<file path="config.mk">
export PLATFORM = asap7
export DESIGN_NAME = config_uart_tx
export DESIGN_NICKNAME = d
export VERILOG_FILES = /design/src/rtl/config_uart_tx.sv
export SDC_FILE = /design/constraint.sdc
export NUM_CORES = 1
export LEC_CHECK = 0
export ABC_AREA = 1
export BUFFER_PORTS_ARGS = -buffer_cell BUFx4_ASAP7_75t_R
export CAP_MARGIN = 5
export CORE_MARGIN = 2.5
export CORE_UTILIZATION = 61
export CORNER = BC
export CTS_BUF_LIST = BUFx16f_ASAP7_75t_R
export CTS_CLUSTER_DIAMETER = 25
export CTS_CLUSTER_SIZE = 30
export DETAILED_ROUTE_END_ITERATION = 7
export GPL_TIMING_DRIVEN = 0
export PLACE_DENSITY = 0.81
export SETUP_SLACK_MARGIN = 10.0
export SLEW_MARGIN = 20
export SYNTH_ARGS = -nofsm -noshare
export SYNTH_HDL_FRONTEND = slang
export SYNTH_SLANG_ARGS = --single-unit
</file>
<file path="constraint.sdc">
# times in ps, capacitances in fF
create_clock -name CLK -period 255 [get_ports CLK]
set_input_delay 12.75 -clock CLK [delete_from_list [all_inputs] [get_ports CLK]]
set_output_delay 12.75 -clock CLK [all_outputs]
set_load 3 [all_outputs]
</file>
<file path="src/rtl/config_uart_tx.sv">
// 8N1 LSB-first UART transmitter feeding the fabric configuration Rx pin.
// Bytes enter through a valid/ready FIFO and leave back-to-back with no idle gap.
module config_uart_tx #(
  parameter int CLKS_PER_BIT = 16,
  parameter int FIFO_DEPTH   = 8,
  parameter int COUNT_WIDTH  = 16
) (
  input  logic                   CLK,
  input  logic                   resetn,
  input  logic [7:0]             s_data,
  input  logic                   s_valid,
  output logic                   s_ready,
  output logic                   Tx,
  output logic                   busy,
  output logic [COUNT_WIDTH-1:0] frames_sent
);

  localparam int AW = $clog2(FIFO_DEPTH);
  localparam int BW = (CLKS_PER_BIT > 1) ? $clog2(CLKS_PER_BIT) : 1;
  localparam logic [BW-1:0] BAUD_LAST = BW'(CLKS_PER_BIT - 1);

  typedef enum logic [1:0] {IDLE, START, DATA, STOP} state_t;

  logic [7:0]             mem [FIFO_DEPTH];
  logic [AW:0]            wr_ptr_q, wr_ptr_d;
  logic [AW:0]            rd_ptr_q, rd_ptr_d;
  logic                   s_ready_q, s_ready_d;
  state_t                 state_q, state_d;
  logic [BW-1:0]          baud_q, baud_d;
  logic [2:0]             bit_idx_q, bit_idx_d;
  logic [7:0]             shift_q, shift_d;
  logic                   tx_q, tx_d;
  logic [COUNT_WIDTH-1:0] frames_q, frames_d;

  logic       fifo_empty;
  logic       push;
  logic       pop;
  logic       baud_last;
  logic [7:0] head;

  assign fifo_empty = (wr_ptr_q == rd_ptr_q);
  assign head       = mem[rd_ptr_q[AW-1:0]];
  assign baud_last  = (baud_q == BAUD_LAST);
  assign push       = s_valid & s_ready_q;

  // Storage is not reset: stale contents are unreachable once the pointers clear.
  always_ff @(posedge CLK) begin
    if (push) begin
      mem[wr_ptr_q[AW-1:0]] <= s_data;
    end
  end

  always_comb begin
    state_d   = state_q;
    baud_d    = baud_q;
    bit_idx_d = bit_idx_q;
    shift_d   = shift_q;
    tx_d      = tx_q;
    frames_d  = frames_q;
    pop       = 1'b0;

    case (state_q)
      IDLE: begin
        tx_d   = 1'b1;
        baud_d = '0;
        if (!fifo_empty) begin
          pop     = 1'b1;
          shift_d = head;
          state_d = START;
          tx_d    = 1'b0;
        end
      end

      START: begin
        baud_d = baud_last ? '0 : baud_q + BW'(1);
        if (baud_last) begin
          state_d   = DATA;
          bit_idx_d = '0;
          tx_d      = shift_q[0];
        end
      end

      DATA: begin
        baud_d = baud_last ? '0 : baud_q + BW'(1);
        if (baud_last) begin
          if (bit_idx_q == 3'd7) begin
            state_d = STOP;
            tx_d    = 1'b1;
          end else begin
            // Next bit is already sitting at shift_q[1]; drive it from the same edge.
            shift_d   = {1'b0, shift_q[7:1]};
            bit_idx_d = bit_idx_q + 3'd1;
            tx_d      = shift_q[1];
          end
        end
      end

      STOP: begin
        baud_d = baud_last ? '0 : baud_q + BW'(1);
        if (baud_last) begin
          frames_d = frames_q + COUNT_WIDTH'(1);
          if (!fifo_empty) begin
            pop     = 1'b1;
            shift_d = head;
            state_d = START;
            tx_d    = 1'b0;
          end else begin
            state_d = IDLE;
            tx_d    = 1'b1;
          end
        end
      end

      default: begin
        state_d = IDLE;
        tx_d    = 1'b1;
      end
    endcase
  end

  always_comb begin
    wr_ptr_d  = wr_ptr_q + (AW+1)'(push);
    rd_ptr_d  = rd_ptr_q + (AW+1)'(pop);
    // Full when the pointers differ only in the wrap bit.
    s_ready_d = ((wr_ptr_d ^ rd_ptr_d) != {1'b1, {AW{1'b0}}});
  end

  always_ff @(posedge CLK or negedge resetn) begin
    if (!resetn) begin
      wr_ptr_q  <= '0;
      rd_ptr_q  <= '0;
      s_ready_q <= 1'b1;
      state_q   <= IDLE;
      baud_q    <= '0;
      bit_idx_q <= '0;
      shift_q   <= '0;
      tx_q      <= 1'b1;
      frames_q  <= '0;
    end else begin
      wr_ptr_q  <= wr_ptr_d;
      rd_ptr_q  <= rd_ptr_d;
      s_ready_q <= s_ready_d;
      state_q   <= state_d;
      baud_q    <= baud_d;
      bit_idx_q <= bit_idx_d;
      shift_q   <= shift_d;
      tx_q      <= tx_d;
      frames_q  <= frames_d;
    end
  end

  assign s_ready     = s_ready_q;
  assign Tx          = tx_q;
  assign busy        = (state_q != IDLE) | ~fifo_empty;
  assign frames_sent = frames_q;

endmodule

</file>
### After elaboration in Yosys (flattened, before gate mapping)

Memories as Yosys holds them, arrays and structs flattened.
Index checks and enable logic that the tools add are counted.

* word-level logic and storage cells: 71
* input bits: 11
* bits in writable memories: 64
* register bits: 43
* memories kept: 1
* output and inout bits: 19

Memories
* mem: depth 8, width 8, rd ports 1, clocked after memory_dff 0, wr ports 1, line 24 `logic [7:0] mem [FIFO_DEPTH];`

* equal/unequal tests: 13
* reduce and logical (&&, ||, !) cells: 10
* bitwise operators: 4
* add/subtract/negate cells: 5
* multiplexer cells: 29

Operator list (count)
* $mux W8: 4
* $pmux W8 S3: 1
* $add A16 B1 Y16 const B: 1
* $ne A2 B2 Y1 const B: 6
* $mux W1: 10
* $mux W2: 5
* $mux W3: 3
* $add A4 B1 Y4: 2
* $pmux W2 S4: 1
* $pmux W4 S2: 1
* $reduce_and A4 Y1: 2
* $pmux W3 S2: 1
* $reduce_and A5 Y1: 1
* $add A4 B1 Y4 const B: 1
* $eq A2 B2 Y1 const B: 2
* $eq A4 B4 Y1: 1
* $eq A4 B4 Y1 const B: 1
* $mux W4: 1
* $ne A4 B4 Y1 const B: 1
* $pmux W1 S4: 1
* $reduce_bool A2 Y1: 2
* $xor A4 B4 Y4: 1
* $add A3 B1 Y3 const B: 1
* $eq A3 B3 Y1 const B: 1
* 10 further kinds: 10

### Logic depth before layout (Yosys ltp)

Gate-level depths: netlist (run 1).

* depth after elaboration: 7
* gate-level depth with buffers: 11
* mapped depth without buffers: 11

### Worst setup path after synthesis (run 1)

OpenSTA, ideal clock, no wires.

* path kind: register to register
* start: reg state_q[0]
* end: reg s_ready_q (netlist: s_ready)
* arrival time: 195.7 ps
* required time: 240.0 ps
* path buffers: 0
* path slack: 44.3 ps
* cell stages (with the launch flop): 11
* period minus slack after synthesis: 210.7 ps
* library setup time: 15.0 ps
* cells stage by stage: DFFASRHQNx1 > AND2x2 > INVx2 > OAI21x1 > OAI21x1 > NOR2x1 > NAND2x1 > AOI21x1 > OAI21x1 > NOR2x1 > NAND2x1

* word-level cells in the longest chain between the ends: 5
* elaborated cells on any way between the ends: 6
* classes of those cells: add/sub (1); eq/ne (2); mux (1); bitwise (1); reduce/logical (1)

RTL lines
* from (decl): line 28 `state_t state_q, state_d;`
* from (signal assigned): line 143 `state_q <= state_d;`
* $eq A2 B2 Y1 or $logic_not A2 Y1 (tied branches): line 62 `case (state_q)`
* $pmux W1 S2 *: line 62
* $add A4 B1 Y4 *: line 123 `rd_ptr_d = rd_ptr_q + (AW+1)'(pop);`
* $xor A4 B4 Y4 *: line 125 `s_ready_d = ((wr_ptr_d ^ rd_ptr_d) != {1'b1, {AW{1'b0}}});`
* $ne A4 B4 Y1 *: line 125
* named net s_ready_d: line 27 `logic s_ready_q, s_ready_d;`
* to (signal assigned): line 142 `s_ready_q <= s_ready_d;`
* to (decl): line 27

Mark *: on every way through the listed nets, which the timed path passes. The rest lies on a longest branch.
A chain may end at the register's enable or synchronous reset.

### Worst setup path after layout (run 1)

Same ends and word-level chain as after synthesis.

==> results of run 1 <==
-- power breakdown --
group | switching [uW] | total (uW) | internal [uW]
sequential | 160 | 1110 | 948
combinational | 387 | 809 | 422
clock | 259 | 660 | 401
total | 806 | 2580 | 1770
-- through the flow --
stage | cells | utilization | hold slack (ps) | worst slack, ps | area (sq um)
CTS | 777 | 0.733 | 8.45 | 23.4 | 92.8
floorplan | 639 | - | -13.0 | 44.3 | 82.8
detailed placement | 750 | 0.695 | 27.7 | 27.1 | 88.1
finish | 777 | 0.733 | 8.96 | 23.2 | 92.8
global route | 777 | 0.733 | 9.07 | 15.3 | 92.8
global placement | 750 | 0.695 | 28.0 | 28.9 | 88.1
-- metal layers --
layer,global-route usage,part of all wire,vias up
M1,-,-,2089
M2,0.146,0.36,2922
M3,0.151,0.53,269
M4,0.0164,0.081,36
M5,0.0176,0.021,0
M6,0,0,0
M7,0,0,-
-- sequential cells by signal, indices dropped and copies added (netlist names) --
signal       flops
s_ready          1
wr_ptr_q         4
Tx               1
mem             64
state_q          2
rd_ptr_q         4
bit_idx_q        3
frames_sent     16
shift_q          8
baud_q           4
-- what timing repair did --
action / 4_1_cts / 5_1_grt
setup endpoints to repair: 0 / 0
resized for setup: 0 / 0
hold buffers: 11 / 0
hold endpoints to repair: 105 / 0
-- area by class of cell --
cell class	instances	area, sq um
Tie cell	43	1.88
Clock buffer	11	3.53
Inverter	53	2.41
Clock inverter	5	0.379
Buffer	33	2.87
Sequential cell	107	35.0
Multi-Input combinational cell	403	40.6
Fill cell	650	33.9
Timing Repair Buffer	40	3.76
Tap cell	82	2.39
-- Yosys cell counts (5+ instances only) --
cell / count / area (sq um)
AND2x2: 14 / 1.22
NOR2x1: 96 / 8.40
AO21x1: 135 / 11.8
DFFHQNx1: 64 / 18.7
BUFx2: 27 / 1.97
DFFASRHQNx1: 43 / 16.3
OA21x2: 9 / 0.919
NAND2x1: 33 / 2.89
OAI21x1: 20 / 2.33
AOI21x1: 28 / 3.27
AOI22x1: 5 / 0.729
XOR2x2: 17 / 2.73
AND3x1: 12 / 1.05
NOR3x1: 8 / 1.28
INVx1: 48 / 2.10
-- critical path: stages (launching register included) --
cell         delay (ps)
DFFASRHQNx1          57
AND2x2               28
INVx2                11
OAI21x1              18
INVx1                16
NOR2x1               17
NAND3x1              21
OAI21x1              15
AOI21x1              11
NOR2x1               10
NAND2x1              10
-- kinds of logic (layout without fill, tap and decap cells) --
group                     Yosys count  count (layout)  synth area share
and+or+nand+nor                   178             178             0.212
DFF                               107             107             0.432
AOI/OAI and AO/OA                 202             202             0.244
buffers and inverters              86             142            0.0652
other                               1              43          0.000540
xor gates and xnor gates           23              23            0.0459
-- cell usage in the layout (no fill, tap or decap) --
cell type,synthesis,final
BUFx16f,0,11
BUFx12f,1,1
INVx2,4,4
TIEHIx1,1,43
OA22x2,3,3
XNOR2x2,4,4
NAND3x1,4,4
XOR2x1,2,2
OR4x1,2,2
INVx6,0,1
BUFx2,27,38
AND3x1,12,12
BUFx4,0,29
AO221x1,2,2
BUFx3,1,1
AND2x2,14,14
NAND2x1,33,33
AO21x1,135,135
OA21x2,9,9
DFFASRHQNx1,43,43
OAI21x1,20,20
NAND2x2,4,4
INVx1,48,49
NOR2x2,4,4
BUFx6f,3,3
AOI22x1,5,5
NOR3x1,8,8
XOR2x2,17,17
NAND3x2,1,1
INVx3,1,4
DFFHQNx1,64,64
AOI21x1,28,28
NOR2x1,96,96
BUFx4f,1,1
-- worst paths after layout --
| path | to | slack, ps |
|---|---|---|
| max | s_ready$_DFF_PN1_ | 23 |
| min | mem[3][7]$_DFFE_PP_ | 9 |
| max reg2reg | s_ready$_DFF_PN1_ | 23 |
| min reg2reg | bit_idx_q[1]$_DFFE_PN0P_ | 40 |
| max in group asynchronous | frames_sent[9]$_DFFE_PN0P_ | 200 |
| min in group asynchronous | frames_sent[5]$_DFFE_PN0P_ | 11 |
==> metrics.md, run 1 <==
| Metric | Value |
|---|---|
| Status | `completed` |
| Max-Cap Viols | `0` |
| Largest net degree at the start of global routing | `42` |
| Power Total | `2580 uW` |
| Routed WL per cell | `approximately 1.9 microns` |
| Final Hold Vio Count | `0` |
| P per Cell Area | `between 20000 and 30000 nW/um^2` |
| Fin. max-slew vios | `0` |
| Via count | `5316` |
| Final period util | `0.909` |
| TritonRoute pass-1 iters | `4` |
| Worst Skew | `3.16 ps` |
| Chip width | `roughly 17 microns` |
| M3 WL | `793 microns` |
| RSZ-0062 raised after global routing | `false` |
| Startpoint of the worst hold path | `s_data[7]` |
| Core area | `127 sq um` |
| Max Fclk | `4.31 GHz` |
| Post-route minimum period | `around 230 ps` |
| Routed M4 length | `120 microns` |
| Worst Setup End Kind | `flop` |
| Starting density of the core | `0.639` |
| Routability cong. | `0.558` |
| Worst Reg-to-Reg Cells | `10` |
| M2 wire length | `between 500 and 600 microns` |
| Clk slew on worst S/H paths | `13 ps` |
| Residual DRC | `0` |
| Hold Path Depth | `3` |
| CP arrival | `254 ps` |
| Post-synthesis cell area | `80.9 sq um` |
| Clock root cell | `BUFx16f` |
| First-pass GRT wire length | `roughly 2.4 mm` |
| Worst setup SP type | `flop` |
| Area Overhead vs Synth | `14.7%` |
| Worst-margin pin slew | `82.1 ps` |
| N_diodes | `0` |
| Worst EP required | `277 ps` |
| Warnings, synthesis | `1` |
| Crit path kind | `reg2reg` |
| Number of global-route vias before repair | `around 5000` |
| Crit Path Max Fanout | `6` |
| Nets | `between 700 and 800` |
| Syn avg cell area | `approximately 0.14 sq um` |
| Synth Instances | `597` |
| Top Ports | `30` |
| CTS Buffer Depth | `2` |
| Sequential share of the synthesized area | `0.432` |
| Row Count | `41` |
| VDD IR max | `0.00800 V` |
| DR vias/cell | `6.84` |
| TritonCTS Buffers | `9` |
| Flop and latch count out of synthesis | `roughly 110` |
| Die area | `273 sq um` |
| Relative slew slack | `0.743` |
| Max H-tree Level | `3` |
| Post-synthesis async set-or-reset flop share | `0.402` |
| Layout cell share with drive strength beyond 1 | `0.214` |
| Worst flop-to-flop path startpoint | `state_q[0]$_DFFE_PN0P_` |
| GR Overflow Total | `0` |
| Starting DRT DRC Count | `about 90` |
| Leakage | `0.0547 uW` |
| GRT Total Usage | `0.0686` |
| Final HPWL DP | `1.10 mm` |
| CTS tree | `built` |
| Worst skew pair latency | `39 ps` |
| CP startpoint | `state_q[0]$_DFFE_PN0P_` |
| Top_reg_cell synth | `DFFHQNx1` |
| CTS sink count | `107` |
| Final setup violation count | `0` |
| Hold Path Class | `in2reg` |
| Antenna-violating nets left | `0` |
| Port buffer count | `29` |
| WL final | `1.49 mm` |
| Setup Total Neg Slack | `0 ps` |
| Post-CTS Setup Inserts | `0` |
| Die Span Y | `between 15 and 20 microns` |
| Synth cell types | `31` |
Note: power is estimated with default switching activity, not from simulation.
==> run 2, diff against run 1 <==
--- a/config.mk
+++ b/config.mk
@@ -9,14 +9,14 @@
 export BUFFER_PORTS_ARGS = -buffer_cell BUFx4_ASAP7_75t_R
 export CAP_MARGIN = 5
 export CORE_MARGIN = 2.5
-export CORE_UTILIZATION = 61
+export CORE_UTILIZATION = 48
 export CORNER = BC
 export CTS_BUF_LIST = BUFx16f_ASAP7_75t_R
 export CTS_CLUSTER_DIAMETER = 25
 export CTS_CLUSTER_SIZE = 30
 export DETAILED_ROUTE_END_ITERATION = 7
 export GPL_TIMING_DRIVEN = 0
-export PLACE_DENSITY = 0.81
+export PLACE_DENSITY = 0.67
 export SETUP_SLACK_MARGIN = 10.0
 export SLEW_MARGIN = 20
 export SYNTH_ARGS = -nofsm -noshare
==> metrics.md, run 2 (synthesized netlist as in run 1, its figures left out) <==
| Metric | Value |
|---|---|
| Routability cong. | `0.566` |
| Antenna-violating nets left | `0` |
| Hold Path Class | `in2async` |
| Row Count | `47` |
| Relative slew slack | `0.742` |
| First-pass GRT wire length | `2.44 mm` |
| Crit Path Max Fanout | `6` |
| CTS Buffer Depth | `2` |
| Post-route minimum period | `233 ps` |
| Port buffer count | `29` |
| GRT Total Usage | `0.0586` |
| Via count | `5186` |
| Max H-tree Level | `3` |
| CTS tree | `built` |
| Fillers | `approximately 900` |
| Nets | `approximately 700` |
| Die area | `323 sq um` |
| Layout cell share with drive strength beyond 1 | `0.215` |
| Starting DRT DRC Count | `146` |
| Crit path kind | `reg2reg` |
| Die Span Y | `18.0 microns` |
| CTS sink count | `107` |
| DR vias/cell | `6.58` |
| TritonRoute pass-1 iters | `2` |
| GR Overflow Total | `0` |
| Worst skew pair latency | `just under 40 ps` |
| VDD IR max | `0.00806 V` |
| N_diodes | `0` |
| Routed M4 length | `81 microns` |
| Worst setup SP type | `flop` |
| WL final | `about 1.5 mm` |
| Fin. max-slew vios | `0` |
| Residual DRC | `0` |
| Area Overhead vs Synth | `15.2%` |
| M3 WL | `782 microns` |
| M2 wire length | `634 microns` |
| Post-CTS sizing | `0` |
| Commonest cells after routing, fill and taps aside | `AO21x1, NOR2x1, DFFHQNx1` |
| Top Ports | `30` |
| Starting density of the core | `0.494` |
| CP arrival | `257 ps` |
| Routed WL per cell | `1.94 microns` |
| Max-Cap Viols | `0` |
| Worst EP required | `approximately 280 ps` |
| Final HPWL DP | `1.14 mm` |
| Clk slew on worst S/H paths | `around 11 ps` |
| Worst Skew | `about 3.8 ps` |
| Worst-margin pin slew | `82.6 ps` |
| Worst Setup End Kind | `flop` |
| Chip width | `approximately 18 microns` |
| Clock root cell | `BUFx16f` |
| Hold slack | `7.97 ps` |
| Max Fclk | `approximately 4.3 GHz` |
| P per Cell Area | `27400 nW/um^2` |
| Final setup violation count | `0` |
| Core area | `between 150 and 200 sq um` |
| Final period util | `0.915` |
| Setup Total Neg Slack | `0 ps` |
| RSZ-0062 raised after global routing | `false` |
| TritonCTS Buffers | `9` |
| Largest net degree at the start of global routing | `39` |
| Number of global-route vias before repair | `4777` |
| Leakage | `0.0545 uW` |
| Status | `completed` |
| Final Hold Vio Count | `0` |
| Commonest non-fill, non-tap cell in the layout | `AO21x1` |
| Largest register FFs | `64` |
## run 2: cell count changes in the layout (fill, tap and decap cells not counted)
cell | before | now
BUFx16f | 11 | 10
CKINVDCx6p67 | 0 | 1
INVx1 | 49 | 48
INVx3 | 4 | 1
INVx4 | 0 | 1
INVx5 | 0 | 2
## run 2: timing repair
| action | in CTS | in global routing |
|---|---|---|
| setup endpoints to repair | 0 | 0 |
| setup buffers | 0 | 0 |
| hold endpoints to repair | 105 | 0 |
| hold buffers | 11 | 0 |
## run 2: power by group
part | internal, uW | switching [uW]
combinational | 422 | 385
sequential | 948 | 157
clock | 373 | 270
## run 2: critical path, stage by stage, from the launching register on
cell and delay [ps]:
DFFASRHQNx1 58, AND2x2 28, INVx2 11, OAI21x1 18
INVx1 16, NOR2x1 18, NAND3x1 22, OAI21x1 15
AOI21x1 11, NOR2x1 9, NAND2x1 10
## run 2: worst paths after layout
path                                             start                           to  slack, ps  cells past startpoint
worst max-delay path            state_q[0]$_DFFE_PN0P_            s_ready$_DFF_PN1_         22                     10
worst min-delay path                            resetn  frames_sent[13]$_DFFE_PN0P_          8                      3
min in group CLK                             s_data[7]          mem[4][7]$_DFFE_PP_         10                      3
max in group asynchronous                       resetn  frames_sent[10]$_DFFE_PN0P_        201                      4
worst max register to register  state_q[0]$_DFFE_PN0P_            s_ready$_DFF_PN1_         22                     10
worst min register to register  shift_q[6]$_DFFE_PN0P_       shift_q[6]$_DFFE_PN0P_         40                      1
## run 2: cell type report
cell class	count	area (sq um)	share of cell area
Multi-Input combinational cell	403	40.6	0.436
Sequential cell	107	35.0	0.375
Tap cell	94	2.74	0.0294
Tie cell	43	1.88	0.0202
Buffer	33	2.87	0.0308
Inverter	53	2.41	0.0258
Clock inverter	5	0.758	0.00813
Timing Repair Buffer	40	3.76	0.0403
Clock buffer	10	3.21	0.0344
## run 2: routing by layer
| layer | vias up | part of all wire | GRT usage |
|---|---|---|---|
| M1 | 2088 | - | - |
| M2 | 2896 | 0.41 | 0.132 |
| M3 | 178 | 0.51 | 0.121 |
| M4 | 24 | 0.053 | 0.0134 |
| M5 | 0 | 0.020 | 0.0167 |
| M6 | 0 | 0 | 0 |
| M7 | - | 0 | 0 |
## run 2: stage by stage
step | util | instance area [sq um] | setup slack [ps] | std cells | total power (uW)
5_1_grt | 0.569 | 93.2 | 12.8 | 788 | 2630
6_report | 0.569 | 93.2 | 21.6 | 788 | 2560
3_3_place_gp | 0.540 | 88.5 | 27.1 | 762 | 1910
3_5_place_dp | 0.540 | 88.5 | 24.2 | 762 | 1920
2_1_floorplan | - | 82.8 | 44.3 | 639 | 1820
4_1_cts | 0.569 | 93.2 | 20.2 | 788 | 2560
==> run 3, diff against run 2 <==
--- a/config.mk
+++ b/config.mk
@@ -9,14 +9,14 @@
 export BUFFER_PORTS_ARGS = -buffer_cell BUFx4_ASAP7_75t_R
 export CAP_MARGIN = 5
 export CORE_MARGIN = 2.5
-export CORE_UTILIZATION = 48
+export CORE_UTILIZATION = 40
 export CORNER = BC
 export CTS_BUF_LIST = BUFx16f_ASAP7_75t_R
 export CTS_CLUSTER_DIAMETER = 25
 export CTS_CLUSTER_SIZE = 30
 export DETAILED_ROUTE_END_ITERATION = 7
+export GPL_ROUTABILITY_DRIVEN = 0
 export GPL_TIMING_DRIVEN = 0
-export PLACE_DENSITY = 0.67
 export SETUP_SLACK_MARGIN = 10.0
 export SLEW_MARGIN = 20
 export SYNTH_ARGS = -nofsm -noshare
==> metrics.md, run 3 (synthesized netlist as in run 1, its figures left out) <==
| Metric | Value |
|---|---|
| Status | `completed` |
| Worst setup SP type | `flop` |
| GRT Total Usage | `0.0527` |
| Largest net degree at the start of global routing | `41` |
| CTS sink count | `107` |
| Worst skew pair latency | `about 39 ps` |
| Crit path kind | `reg2reg` |
| Fin cells | `797` |
| Worst Reg-to-Reg Cells | `10` |
| Final setup violation count | `0` |
| CP arrival | `258 ps` |
| Chip width | `19.2 microns` |
| Final Hold Vio Count | `0` |
| Final HPWL DP | `~1.2 mm` |
| Die Span Y | `19.2 microns` |
| N_diodes | `0` |
| Via count | `5161` |
| Post-route minimum period | `235 ps` |
| GR Overflow Total | `0` |
| Multi-input gate area | `40.6 sq um` |
| Routed WL per cell | `1.98 microns` |
| Clk slew on worst S/H paths | `11 ps` |
| Residual DRC | `0` |
| CTS tree | `built` |
| CP max stage cell | `DFFASRHQNx1` |
| Worst EP required | `278 ps` |
| Row Count | `51` |
| Layout cell share with drive strength beyond 1 | `0.213` |
| Die area | `370 sq um` |
| First-pass GRT wire length | `2.50 mm` |
| Starting DRT DRC Count | `68` |
| VDD IR max | `~0.0069 V` |
| CP startpoint | `state_q[0]$_DFFE_PN0P_` |
| Placed cell count | `770` |
| Top Ports | `30` |
| TritonCTS Buffers | `9` |
| DR vias/cell | `6.48` |
| Commonest cells after routing, fill and taps aside | `AO21x1, NOR2x1, DFFHQNx1` |
| Largest register FFs | `64` |
| Crit Path Max Fanout | `6` |
| R2r endpoint | `s_ready$_DFF_PN1_` |
| CP cell instances | `AND2x2 > INVx2 > OAI21x1 > INVx1 > NOR2x1 > NAND3x1 > OAI21x1 > AOI21x1 > NOR2x1 > NAND2x1` |
| Port buffer count | `29` |
| Area Overhead vs Synth | `15.1%` |
| Fin. max-slew vios | `0` |
| R2r setup slk | `20 ps` |
| Clock root cell | `BUFx16f` |
| Largest stage delay on the critical path | `58 ps` |
| Hold Path Class | `in2async` |
| Fillers | `983` |
| Worst Setup End Kind | `flop` |
| Max Fclk | `4.26 GHz` |
| P per Cell Area | `27200 nW/um^2` |
| Worst Skew | `3.44 ps` |
| CTS Buffer Depth | `2` |
| Number of global-route vias before repair | `approximately 4900` |
| Max-Cap Viols | `0` |
| Commonest non-fill, non-tap cell in the layout | `AO21x1` |
| Reg area | `approximately 35 sq um` |
| Nets | `701` |
| Antenna-violating nets left | `0` |
| WL final | `1.58 mm` |
| Relative slew slack | `0.729` |
| Final period util | `0.920` |
| Max H-tree Level | `3` |
| Worst-margin pin slew | `86.7 ps` |
| RSZ-0062 raised after global routing | `false` |
| TritonRoute pass-1 iters | `4` |
| Core area | `195 sq um` |
| Leakage | `0.0544 uW` |
| Setup Total Neg Slack | `0 ps` |
| Worst flop-to-flop path startpoint | `state_q[0]$_DFFE_PN0P_` |
| Starting density of the core | `0.415` |
==> run 3: changes by cell type in the layout (fill, tap and decap cells not counted) <==
cell          delta
INVx2            +1
INVx5            -1
CKINVDCx6p67     -1
INVx1            +2
INVx4            -1
INVx6            +1
==> run 3: worst max-delay path: cells and delay by family (launching register included) <==
family                 cells  cell delay [ps]
and+or+nand+nor            5               89
buffers and inverters      2               26
AOI/OAI and AO/OA          3               43
DFF                        1               58
==> run 3: how the worst max path moves through the flow <==
stage                              endpoint  depth (start not counted)
after global placement    s_ready$_DFF_PN1_                         10
after global routing      s_ready$_DFF_PN1_                         10
final                     s_ready$_DFF_PN1_                         10
after floorplan           s_ready$_DFF_PN1_                         10
after CTS                 s_ready$_DFF_PN1_                         10
after detailed placement  s_ready$_DFF_PN1_                         10
==> run 3: final cells by class <==
cell class,instances,area share
multi-input combinational,403,0.436
sequential,107,0.375
timing repair buffer,40,0.0404
clock buffer,10,0.0344
tap,102,0.0319
buffer,33,0.0308
inverter,53,0.0258
tie,43,0.0202
clock inverter,6,0.00516
==> run 3: report_power, final <==
| group | switching [uW] | internal, uW |
|---|---|---|
| Clock | 257 | 369 |
| Combinational | 382 | 422 |
| Sequential | 160 | 948 |
| Total | 799 | 1740 |
==> run 3: what timing repair did <==
action,in CTS,in global routing
setup buffers,0,0
endpoints found under the hold margin,102,0
hold buffers,11,0
resized for setup,0,0
==> run 3: per-layer routing <==
layer	global-route usage	vias up	routed length, microns
M1	-	2089	-
M4	0.0138	22	99
M6	0	0	0
M5	0.00924	0	18
M7	0	-	0
M2	0.120	2853	667
M3	0.111	197	796
==> run 3: stage by stage <==
step | hold slack, ps | instance area (sq um) | power (uW) | worst slack, ps | utilization
finish | 7.38 | 93.2 | 2540 | 20.5 | 0.478
global route | 7.58 | 93.2 | 2610 | 12.5 | 0.478
CTS | 7.27 | 93.2 | 2550 | 21.2 | 0.478
detailed placement | 29.6 | 88.7 | 1920 | 24.0 | 0.455
global placement | 29.6 | 88.7 | 1910 | 25.3 | 0.455
floorplan | -13.0 | 82.8 | 1820 | 44.3 | -
